===== config.mk =====
export PLATFORM = ihp-sg13g2
export DESIGN_NAME = serial_logic_sequencer_flat
export DESIGN_NICKNAME = d
export VERILOG_FILES = /design/src/rtl/cpu_pkg.sv /design/src/rtl/serial_logic_sequencer_if.sv /design/src/rtl/bit_logic_cell.sv /design/src/rtl/serial_logic_sequencer.sv /design/src/flat_wrapper.sv
export SDC_FILE = /design/constraint.sdc
export NUM_CORES = 1
export LEC_CHECK = 0
export ABC_AREA = 0
export BUFFER_PORTS_ARGS = -buffer_cell sg13g2_buf_1
export CORE_UTILIZATION = 55
export DETAILED_ROUTE_END_ITERATION = 16
export HOLD_SLACK_MARGIN = 0.1
export PLACE_DENSITY = 0.9
export SLEW_MARGIN = 20
export SYNTH_ARGS = -nofsm -noshare
export SYNTH_HDL_FRONTEND = slang
export SYNTH_SLANG_ARGS = --single-unit

===== constraint.sdc =====
create_clock -name clk -period 1.5 [get_ports clk]
set_clock_uncertainty 0.15 [all_clocks]
set_input_delay 0 -clock clk [delete_from_list [all_inputs] [get_ports clk]]
set_output_delay 0 -clock clk [all_outputs]
set_load 0.05 [all_outputs]

===== src/rtl/cpu_pkg.sv =====
// Shared CPU definitions for the serial logic unit.
//   - 2-bit logic op encodings (XOR, AND, OR, NOT A)
//   - sequencer FSM state type
package cpu_pkg;

    localparam logic [1:0] OP_XOR  = 2'b00;
    localparam logic [1:0] OP_AND  = 2'b01;
    localparam logic [1:0] OP_OR   = 2'b10;
    localparam logic [1:0] OP_NOTA = 2'b11;

    typedef enum logic [1:0] {
        S_IDLE  = 2'b00,
        S_SHIFT = 2'b01,
        S_DONE  = 2'b10
    } state_e;

endpackage


===== src/rtl/serial_logic_sequencer_if.sv =====
// Control-path handshake and operand bus for the serial logic sequencer.
//   start/op/a/b : issued by the CPU (master)
//   busy/done    : handshake status from the sequencer (slave)
//   result/zero/parity : held result and flags, valid while done=1 and afterwards
interface serial_logic_sequencer_if #(
    parameter int unsigned WIDTH = 16
);
    logic             start;
    logic [1:0]       op;
    logic [WIDTH-1:0] a;
    logic [WIDTH-1:0] b;
    logic             busy;
    logic             done;
    logic [WIDTH-1:0] result;
    logic             zero;
    logic             parity;

    modport master (
        output start, op, a, b,
        input  busy, done, result, zero, parity
    );

    modport slave (
        input  start, op, a, b,
        output busy, done, result, zero, parity
    );
endinterface


===== src/rtl/bit_logic_cell.sv =====
// Single-bit logic cell: y = f(op, a, b).
//   op : operation select (XOR, AND, OR, NOT A)
//   a  : operand A bit
//   b  : operand B bit (ignored for NOT A)
//   y  : result bit
module bit_logic_cell
    import cpu_pkg::*;
(
    input  logic [1:0] op,
    input  logic       a,
    input  logic       b,
    output logic       y
);

    logic y_xor;
    logic y_and;
    logic y_or;
    logic y_nota;

    xor u_xor (y_xor, a, b);
    and u_and (y_and, a, b);
    or  u_or  (y_or, a, b);
    not u_not (y_nota, a);

    always_comb begin
        y = 1'b0;
        unique case (op)
            OP_XOR:  y = y_xor;
            OP_AND:  y = y_and;
            OP_OR:   y = y_or;
            OP_NOTA: y = y_nota;
        endcase
    end

endmodule


===== src/rtl/serial_logic_sequencer.sv =====
// Bit-serial WIDTH-bit logic unit. Runs one bit per clock through a single
// bit_logic_cell, LSB first, and returns result plus zero/parity flags.
//   clk : rising-edge clock
//   rst : synchronous active-high reset
//   bus : slave side of the start/busy/done handshake and operand/result bus
// Accept at edge E0, done high after edge E(WIDTH); one op per WIDTH+2 cycles.
module serial_logic_sequencer
    import cpu_pkg::*;
#(
    parameter int unsigned WIDTH = 16
) (
    input  logic                     clk,
    input  logic                     rst,
    serial_logic_sequencer_if.slave  bus
);

    localparam int unsigned CNT_W = $clog2(WIDTH);
    localparam logic [CNT_W-1:0] LastBit = CNT_W'(WIDTH - 1);

    state_e           state_q, state_d;
    logic [CNT_W-1:0] cnt_q, cnt_d;
    logic [1:0]       op_q, op_d;
    logic [WIDTH-1:0] a_sh_q, a_sh_d;
    logic [WIDTH-1:0] b_sh_q, b_sh_d;
    logic [WIDTH-1:0] acc_q, acc_d;
    logic             par_q, par_d;
    logic [WIDTH-1:0] result_q, result_d;
    logic             zero_q, zero_d;
    logic             parity_q, parity_d;

    logic             cell_y;
    logic [WIDTH-1:0] acc_shifted;

    bit_logic_cell u_cell (
        .op (op_q),
        .a  (a_sh_q[0]),
        .b  (b_sh_q[0]),
        .y  (cell_y)
    );

    // New bit enters at the MSB so after WIDTH shifts bit 0 sits at position 0.
    assign acc_shifted = {cell_y, acc_q[WIDTH-1:1]};

    always_comb begin
        state_d  = state_q;
        cnt_d    = cnt_q;
        op_d     = op_q;
        a_sh_d   = a_sh_q;
        b_sh_d   = b_sh_q;
        acc_d    = acc_q;
        par_d    = par_q;
        result_d = result_q;
        zero_d   = zero_q;
        parity_d = parity_q;

        unique case (state_q)
            S_IDLE: begin
                if (bus.start) begin
                    state_d = S_SHIFT;
                    op_d    = bus.op;
                    a_sh_d  = bus.a;
                    b_sh_d  = bus.b;
                    cnt_d   = '0;
                    acc_d   = '0;
                    par_d   = 1'b0;
                end
            end
            S_SHIFT: begin
                acc_d  = acc_shifted;
                a_sh_d = {1'b0, a_sh_q[WIDTH-1:1]};
                b_sh_d = {1'b0, b_sh_q[WIDTH-1:1]};
                par_d  = par_q ^ cell_y;
                cnt_d  = cnt_q + 1'b1;
                if (cnt_q == LastBit) begin
                    // Last bit: publish from the just-computed values, not the
                    // stale accumulator.
                    state_d  = S_DONE;
                    cnt_d    = '0;
                    result_d = acc_shifted;
                    zero_d   = (acc_shifted == '0);
                    parity_d = par_q ^ cell_y;
                end
            end
            S_DONE: begin
                state_d = S_IDLE;
            end
            default: begin
                state_d = S_IDLE;
            end
        endcase
    end

    always_ff @(posedge clk) begin
        if (rst) begin
            state_q  <= S_IDLE;
            cnt_q    <= '0;
            op_q     <= '0;
            a_sh_q   <= '0;
            b_sh_q   <= '0;
            acc_q    <= '0;
            par_q    <= 1'b0;
            result_q <= '0;
            zero_q   <= 1'b0;
            parity_q <= 1'b0;
        end else begin
            state_q  <= state_d;
            cnt_q    <= cnt_d;
            op_q     <= op_d;
            a_sh_q   <= a_sh_d;
            b_sh_q   <= b_sh_d;
            acc_q    <= acc_d;
            par_q    <= par_d;
            result_q <= result_d;
            zero_q   <= zero_d;
            parity_q <= parity_d;
        end
    end

    assign bus.busy   = (state_q != S_IDLE);
    assign bus.done   = (state_q == S_DONE);
    assign bus.result = result_q;
    assign bus.zero   = zero_q;
    assign bus.parity = parity_q;

endmodule


===== src/flat_wrapper.sv =====
// flat-port wrapper written by rule: the top's interface ports become plain ports
module serial_logic_sequencer_flat import cpu_pkg::*;
#(
    parameter int unsigned WIDTH = 16
)
  (clk, rst, bus_start, bus_op, bus_a, bus_b, bus_busy, bus_done, bus_result, bus_zero, bus_parity);
  serial_logic_sequencer_if #(.WIDTH(WIDTH)) bus_i ();
  input  logic clk;
  input  logic rst;
  input wire logic [$bits(bus_i.start)-1:0] bus_start;
  input wire logic [$bits(bus_i.op)-1:0] bus_op;
  input wire logic [$bits(bus_i.a)-1:0] bus_a;
  input wire logic [$bits(bus_i.b)-1:0] bus_b;
  output wire logic [$bits(bus_i.busy)-1:0] bus_busy;
  output wire logic [$bits(bus_i.done)-1:0] bus_done;
  output wire logic [$bits(bus_i.result)-1:0] bus_result;
  output wire logic [$bits(bus_i.zero)-1:0] bus_zero;
  output wire logic [$bits(bus_i.parity)-1:0] bus_parity;
  assign bus_i.start = bus_start;
  assign bus_i.op = bus_op;
  assign bus_i.a = bus_a;
  assign bus_i.b = bus_b;
  assign bus_busy = bus_i.busy;
  assign bus_done = bus_i.done;
  assign bus_result = bus_i.result;
  assign bus_zero = bus_i.zero;
  assign bus_parity = bus_i.parity;
  serial_logic_sequencer #(.WIDTH(WIDTH)) u_core (.clk(clk), .rst(rst), .bus(bus_i));
endmodule

==> results of run 1 <==
stage by stage:
stage / power (mW) / utilization, % / cells / TNS, ns
detailed placement: 3.12 / 66.3 / 579 / 0
global route: 4.69 / 76.2 / 645 / -0.00448
floorplan: 3.03 / - / 507 / 0
finish: 4.53 / 76.2 / 645 / 0
CTS: 4.52 / 75.9 / 644 / 0
global placement: 3.10 / 66.3 / 579 / 0
cells in the final DEF, fill, tap and decap left out:
master,n
nor2_1,117
buf_1,93
tiehi,74
dfrbpq_1,72
a22oi_1,49
dlygate4sd3_1,42
inv_1,40
nor3_1,33
nand2_1,24
buf_8,16
a21oi_1,12
nand2_2,10
a21oi_2,10
buf_2,9
nand3_1,5
o21ai_1,4
nand2b_1,4
nor4_1,4
buf_4,4
nor2_2,3
mux2_1,3
nand4_1,3
or2_1,2
nor2b_1,2
nand3b_1,2
a21o_1,2
dfrbpq_2,2
a21o_2,1
or2_2,1
and3_1,1
a221oi_1,1
registers in the layout (all words and copies together) (netlist names):
name and cells:
u_core.bus.parity 1, u_core.par_q 1, u_core.a_sh_q 16, u_core.cnt_q 4, u_core.b_sh_q 16, u_core.acc_q 15
u_core.op_q 2, u_core.state_q 2, u_core.bus.result 16, u_core.bus.zero 1
worst reg2reg max path: cells and delay by family, from the launching register on:
| kind | cells | stage delay, ns |
|---|---|---|
| buffers and inverters | 1 | 0.16 |
| AOI/OAI and AO/OA | 1 | 0.07 |
| and+or+nand+nor | 3 | 0.66 |
| DFF | 1 | 0.23 |
cells in the mapped netlist, drive strengths merged:
cell    count  area (sq um)
nor2      120           878
dfrbpq     74          3630
a22oi      49           532
inv        34           185
nand2      34           283
nor3       33           299
buf        32           285
a21oi      22           254
nand3       5          45.4
nand2b      4          36.3
nor4        4          43.5
o21ai       4          36.3
a21o        3          38.1
mux2        3          54.4
nand4       3          32.7
or2         3          29.0
nand3b      2          25.4
nor2b       2          18.1
a221oi      1          14.5
and3        1          12.7
tiehi       1          7.26
cells by family (layout without fill, tap and decap cells):
| logic type | Yosys count | in the layout | synth area share (%) |
|---|---|---|---|
| simple gates | 211 | 211 | 25.3 |
| compound gates | 79 | 79 | 13.0 |
| flops | 74 | 74 | 53.8 |
| buf+inv | 66 | 204 | 6.98 |
| mux | 3 | 3 | 0.808 |
| other cells | 1 | 74 | 0.108 |
power groups by stage:
stage                     Sequential (mW)  Combinational [mW]  Clock (mW)
final                                2.80               0.389        1.34
after global routing                 2.81               0.430        1.45
after CTS                            2.80               0.362        1.36
after detailed placement             2.83               0.292           0
after global placement               2.82               0.282           0
after floorplan                      2.81               0.215           0
cell type report:
cell class,instances,area share (%)
flip-flops and latches,74,40.8
multi-input cells,293,29.7
repair buffers,147,16.7
tie cells,74,6.03
clock buffers,17,4.40
inverters,34,2.08
clock inverters,6,0.367
final timing paths:
path                    startpoint                    end  slack [ns]  depth (start not counted)
max                u_core.cnt_q[1]   u_core.bus.result[8]        0.09                          5
min                            rst           u_core.par_q        0.14                          3
max reg2reg        u_core.cnt_q[1]   u_core.bus.result[8]        0.09                          5
min reg2reg  u_core.bus.result[12]  u_core.bus.result[12]        0.15                          2
routing by layer:
metal / vias up / wire length, microns
Metal2: 1657 / 7770
Metal3: 165 / 5690
Metal5: - / 0
Metal1: 1861 / -
Metal4: 0 / 1060
repair_timing:
action / 4_1_cts / 5_1_grt
gates cloned: 0 / 0
hold endpoints to repair: 58 / 0
setup buffers: 0 / 1
setup endpoints to repair: 1 / 7
hold buffers: 42 / 0
pin swaps: 0 / 1
resized for setup: 4 / 9
==> flow_summary.toml, run 1 <==
[run_status]
status = "finished, violations left"
violations = "max-fanout violations"

[timing]
worstMarginPinSlew_ns = 0.322
relSlewSlack_pct = 87.2
drv_fanout = 1
drv_slew = 0
layout_setup_ws_ns = 0.0893
period_needed_ns = 1.41
hold_viol = 0
fin_hold_ws_ns = 0.139
finalCritPeriodShare_pct = 94.0
finalSetupViolCount = 0
timing.fmax_mhz = 709

[global_route]
grt_start_max_net_pins = 17
antenna_found_initial = 0
grt_overflow_total = 0
grtUsagemetal3_pct = 13.2
grt_pass1_wl_microns = 23200
grtUsageTotal_pct = 9.54
gr-usage-metal2_pct = 25.9
grt_pass1_vias = 3646
grt_use_metal4_pct = 0.801
top_usage_layer = "Metal2"

[power_and_ir_drop]
p_sw_uw = 777
p_int_mw = 3.76
vdd_drop_max_v = 0.00930
swShare_pct = 17.1
clkPwrFrac_pct = 29.6
combPwrFrac_pct = 8.6
p_per_area_nw_per_um2 = 509
leakagePower_nw = 242
pwr-share-seq_pct = 61.8

[logic_synthesis]
ys_seq_area_share_pct = 53.8
syn_inst = 434
syn_area_per_cell_sq_um = 15.5
yosysWarnings = 1
ys_types = 28
syn_area_sq_um = 6740
synth_seq_cells = 74

[clock_tree]
clock_latency_ns = 0.33
cts.path.max_buffers = 2
cts_sinks = 74
cts_tree = "done"
h-tree-depth = 4
clkTransAtPathRegs_ns = 0.03
cts_buffers = 17
cts_root_buffer = "buf_4"

[cells_and_area]
antennaDiodeCount = 0
regArea_sq_um = 3630
fin_nets = 678
syn_to_final_growth_pct = 32.1
fin_area_sq_um = 8900
drive_gt1_share_pct = 8.68
n_fill_cell = 459
multi_input_area_sq_um = 2640

[worst_setup_path]
required_ns = 1.56
crit_chain = "nand4_1 > or2_2 > buf_1 > nand2_1 > a21oi_2"
crit_family = "simple AND/OR/NAND/NOR gates"
cp_num_buf_inv = 1
crit_fanout = 7
startpoint_type = "flip-flop"
crit_type = "flip-flop to flip-flop"
end_kind = "flip-flop"
cp_slowest_cell = "nand4_1"
crit_arrival_ns = 1.47
cpPeakStageDelay_ns = 0.28

[floorplan]
die_h_microns = 146
die_x_microns = 146
pin_count = 57
start_util_pct = 57.7
dieArea_sq_um = 21200
rows = 28
taps = 0
core-area_sq_um = 11700

[detailed_routing]
ant_nets = 0
wl_per_cell_microns = 22.5
drc_errors = 0
initialDrtViolationCount = 298
first_pass_iters = 5
routed_wl_microns = 14500
drt-vias-per-instance = 5.71
num_vias = 3683

[flow_run]
drv_cap = 0

[placed_design]
placed_area_sq_um = 7750
gp_congestion = 0.487
post-place-ws_ns = 0.166
port_buffers = 56
dp_hpwl_microns = 9480

[min_path]
hold_path_class = "input pin to flip-flop"
(Power assumes the default switching activity.)
==> inputs of run 2 (changes only) <==
--- a/config.mk
+++ b/config.mk
@@ -10,6 +10,7 @@
 export CORE_UTILIZATION = 55
 export DETAILED_ROUTE_END_ITERATION = 16
 export HOLD_SLACK_MARGIN = 0.1
+export MAX_ROUTING_LAYER = Metal4
 export PLACE_DENSITY = 0.9
 export SLEW_MARGIN = 20
 export SYNTH_ARGS = -nofsm -noshare
==> flow_summary.toml, run 2 (synthesized netlist as in run 1, its figures left out) <==
[clock_tree]
h-tree-depth = 4
cts_tree = "done"
clock_latency_ns = 0.34
cts_sinks = 74
post-cts-setup-buffers = 0
cts.path.max_buffers = 2
clkTransAtPathRegs_ns = 0.03
cts_buffers = 17
cts_root_buffer = "buf_4"

[timing]
period_needed_ns = 1.41
drv_fanout = 1
final.setup.tns_ns = 0
hold_viol = 0
drv_slew = 0
relSlewSlack_pct = 86.8
layout_setup_ws_ns = 0.0896
finalSetupViolCount = 0
finalCritPeriodShare_pct = 94.0
timing.fmax_mhz = 709
worstMarginPinSlew_ns = 0.330
fin_hold_ws_ns = 0.135
rsz0062_at_grt = "false"

[power_and_ir_drop]
p_per_area_nw_per_um2 = 509
leakagePower_nw = 242
vdd_drop_max_v = 0.00930
power_mw = 4.53

[detailed_routing]
first_pass_iters = 4
num_vias = 3685
drc_errors = 0
drt-vias-per-instance = 5.72
ant_nets = 0
wl_per_cell_microns = 22.5
initialDrtViolationCount = 298
wl_metal3_microns = 5620
wl_metal2_microns = 7500
metal4_length_microns = 1370
routed_wl_microns = 14500
highest_layer = "Metal4"

[floorplan]
die_x_microns = 146
die_h_microns = 146
rows = 28
pin_count = 57
start_util_pct = 57.7
taps = 0
dieArea_sq_um = 21200
core-area_sq_um = 11700

[cells_and_area]
drive_gt1_share_pct = 8.70
syn_to_final_growth_pct = 32.0
fin_nets = 677
antennaDiodeCount = 0
n_fill_cell = 459
layout_commonest_cell = "nor2_1"
final_cell_mix = "117 x nor2_1, 92 x buf_1, 74 x tiehi, 72 x dfrbpq_1, 49 x a22oi_1"
final_cells = 644

[min_path]
hold_path_class = "input pin to flip-flop"

[worst_setup_path]
end_kind = "output pin"
rrSetupSlack_ns = 0.09
r2r-start = "u_core.state_q[0]"
startpoint_type = "flip-flop"
critPathLaunch = "u_core.state_q[1]"
reg2reg_depth = 5
crit_arrival_ns = 1.26
worstSetupEndpoint = "bus_done"
crit_type = "flip-flop to output pin"
crit_fanout = 8
r2r_end = "u_core.op_q[1]"
required_ns = 1.35

[global_route]
grt_start_max_net_pins = 17
grtUsageTotal_pct = 13.3
antenna_found_initial = 0
grt_pass1_vias = 3681
grt_pass1_wl_microns = 23300
grt_overflow_total = 0

[placed_design]
place_inst = 579
dp_hpwl_microns = 9480
port_buffers = 56
gp_congestion = 0.605
post-place-ws_ns = 0.166

[run_status]
violations = "max-fanout violations"
status = "finished, violations left"

[flow_run]
drv_cap = 0
## run 2: timing repair
item                                   in CTS  in global routing
endpoints found under the hold margin      58                  0
setup endpoints to repair                   1                  7
hold buffers                               42                  0
resized for setup                           4                  9
## run 2: worst min path at each step
stage	from	end	slack, ns	depth (start not counted)
finish	rst	u_core.par_q	0.13	3
floorplan	rst	u_core.state_q[1]	-0.09	1
CTS	rst	u_core.par_q	0.13	3
detailed placement	bus_op[0]	u_core.op_q[0]	0.04	3
global placement	bus_op[0]	u_core.op_q[0]	0.04	3
global route	rst	u_core.par_q	0.13	3
## run 2: final cells by class
class                      count  area (sq um)  area share, %
tie                           74           537           6.04
inverter                      34           185           2.08
timing repair buffer         146          1480           16.6
clock inverter                 6          32.7          0.367
clock buffer                  17           392           4.41
multi-input combinational    293          2640           29.7
sequential                    74          3630           40.8
## run 2: routing by layer
layer	vias to the layer above	global-route usage [%]
Metal5	-	-
Metal4	0	0.801
Metal2	1624	26.0
Metal1	1862	-
Metal3	199	13.1
## run 2: power breakdown
| part | switching (mW) | internal (mW) |
|---|---|---|
| Combinational | 0.213 | 0.173 |
| Clock | 0.527 | 0.815 |
| Sequential | 0.0351 | 2.77 |
| Total | 0.775 | 3.76 |
## run 2: through the flow
stage,util (%),instance area (sq um)
after floorplan,-,7270
after global placement,66.3,7750
after detailed placement,66.3,7750
after CTS,75.9,8870
after global routing,76.1,8890
final,76.1,8890
## run 2: worst max-delay path: stages (launching register included)
cell and delay [ns]:
dfrbpq_2 0.22, buf_4 0.13, buf_2 0.14, buf_4 0.14
nor2b_1 0.14, buf_4 0.16
==> inputs of run 3 (changes only) <==
--- a/config.mk
+++ b/config.mk
@@ -7,6 +7,7 @@
 export LEC_CHECK = 0
 export ABC_AREA = 0
 export BUFFER_PORTS_ARGS = -buffer_cell sg13g2_buf_1
+export CORE_ASPECT_RATIO = 0.8
 export CORE_UTILIZATION = 55
 export DETAILED_ROUTE_END_ITERATION = 16
 export HOLD_SLACK_MARGIN = 0.1
==> flow_summary.toml, run 3 (synthesized netlist as in run 1, its figures left out) <==
[timing]
worstMarginPinSlew_ns = 0.292
finalSetupViolCount = 0
timing.fmax_mhz = 686
finalCritPeriodShare_pct = 97.1
drv_slew = 0
fin_hold_ws_ns = 0.143
hold_viol = 0
relSlewSlack_pct = 88.3
period_needed_ns = 1.46
drv_fanout = 1

[worst_setup_path]
crit_top_cell = "nor2_1"
required_ns = 1.55
cp_slowest_cell = "dlygate4sd3_1"
cpPeakStageDelay_ns = 0.42
crit_fanout = 8
reg2reg_depth = 7
startpoint_type = "flip-flop"
end_kind = "flip-flop"
crit_arrival_ns = 1.51
crit_type = "flip-flop to flip-flop"
crit_chain = "buf_4 > buf_2 > nor2_1 > a22oi_1 > dlygate4sd3_1 > nor2_1 > nor3_2"

[power_and_ir_drop]
power_mw = 4.62
p_per_area_nw_per_um2 = 510
leakagePower_nw = 236
vdd_drop_max_v = 0.0147

[global_route]
grt_pass1_wl_microns = 25800
grt_pass1_vias = 3875
antenna_found_initial = 0
grtUsageTotal_pct = 14.9
grt_overflow_total = 0
grt_start_max_net_pins = 17

[detailed_routing]
drc_errors = 0
num_vias = 3971
first_pass_iters = 5
drt-vias-per-instance = 6.09
wl_per_cell_microns = 25.9
routed_wl_microns = 16900
initialDrtViolationCount = 450
ant_nets = 0

[clock_tree]
cts_buffers = 17
h-tree-depth = 4
cts_tree = "done"
cts.path.max_buffers = 2
clkTransAtPathRegs_ns = 0.04
cts_root_buffer = "buf_4"
clock_latency_ns = 0.34
cts_sinks = 74
post-cts-setup-buffers = 0

[cells_and_area]
final_cell_mix = "117 x nor2_1, 91 x buf_1, 74 x tiehi, 73 x dfrbpq_1, 52 x dlygate4sd3_1"
final_cells = 652
antennaDiodeCount = 0
layout_commonest_cell = "nor2_1"
syn_to_final_growth_pct = 34.5
drive_gt1_share_pct = 8.74
fin_nets = 685

[placed_design]
place_inst = 577
gp_congestion = 0.607
port_buffers = 56
dp_hpwl_microns = 9420

[run_status]
status = "finished, violations left"
violations = "max-fanout violations"

[min_path]
min_delay_path_depth = 4
hold_path_class = "input pin to flip-flop"

[floorplan]
die_x_microns = 159
die_h_microns = 134
dieArea_sq_um = 21300
pin_count = 57
taps = 0
rows = 25
start_util_pct = 57.8
core-area_sq_um = 11700

[flow_run]
drv_cap = 0
==> run 3: area by class of cell <==
cell class / instances / area [sq um]
Inverter: 34 / 185
Timing Repair Buffer: 154 / 1620
Sequential cell: 74 / 3630
Clock buffer: 17 / 392
Fill cell: 423 / 2600
Multi-Input combinational cell: 293 / 2670
Tie cell: 74 / 537
Clock inverter: 6 / 32.7
==> run 3: worst max-delay path, delay by kind of cell (launching register included) <==
kind	cells	cell delay, ns
buf+inv	3	0.65
simple gates	3	0.21
flops	1	0.21
compound gates	1	0.10
==> run 3: worst paths after layout <==
| kind | start | end | slack (ns) |
|---|---|---|---|
| setup / recovery | u_core.state_q[0] | u_core.a_sh_q[3] | 0.04 |
| hold / removal | bus_b[15] | u_core.b_sh_q[15] | 0.14 |
| setup reg to reg | u_core.state_q[0] | u_core.a_sh_q[3] | 0.04 |
| hold reg to reg | u_core.bus.result[0] | u_core.bus.result[0] | 0.15 |
==> run 3: per-layer routing <==
metal   routed length (microns)  track usage, %
Metal3                     6210            13.7
Metal5                        0               -
Metal4                     2180            2.76
Metal2                     8520            28.5
==> run 3: through the flow <==
stage               util (%)  setup WS (ns)  area, sq um  TNS [ns]
floorplan                  -          0.355         7270         0
global placement        66.3          0.243         7730         0
detailed placement      66.3          0.192         7730         0
CTS                     77.5         0.0245         9030         0
global route            77.7        -0.0260         9060   -0.0546
finish                  77.7         0.0428         9060         0
==> run 3: power by group <==
part	internal, mW	switching (mW)
Combinational	0.207	0.248
Sequential	2.77	0.0381
Clock	0.816	0.547
Total	3.79	0.832
==> run 3: what timing repair did <==
action                                  CTS  global route
endpoints found under the setup margin    0            15
hold buffers                             54             0
endpoints found under the hold margin    57             0
gates resized for setup                   0            17
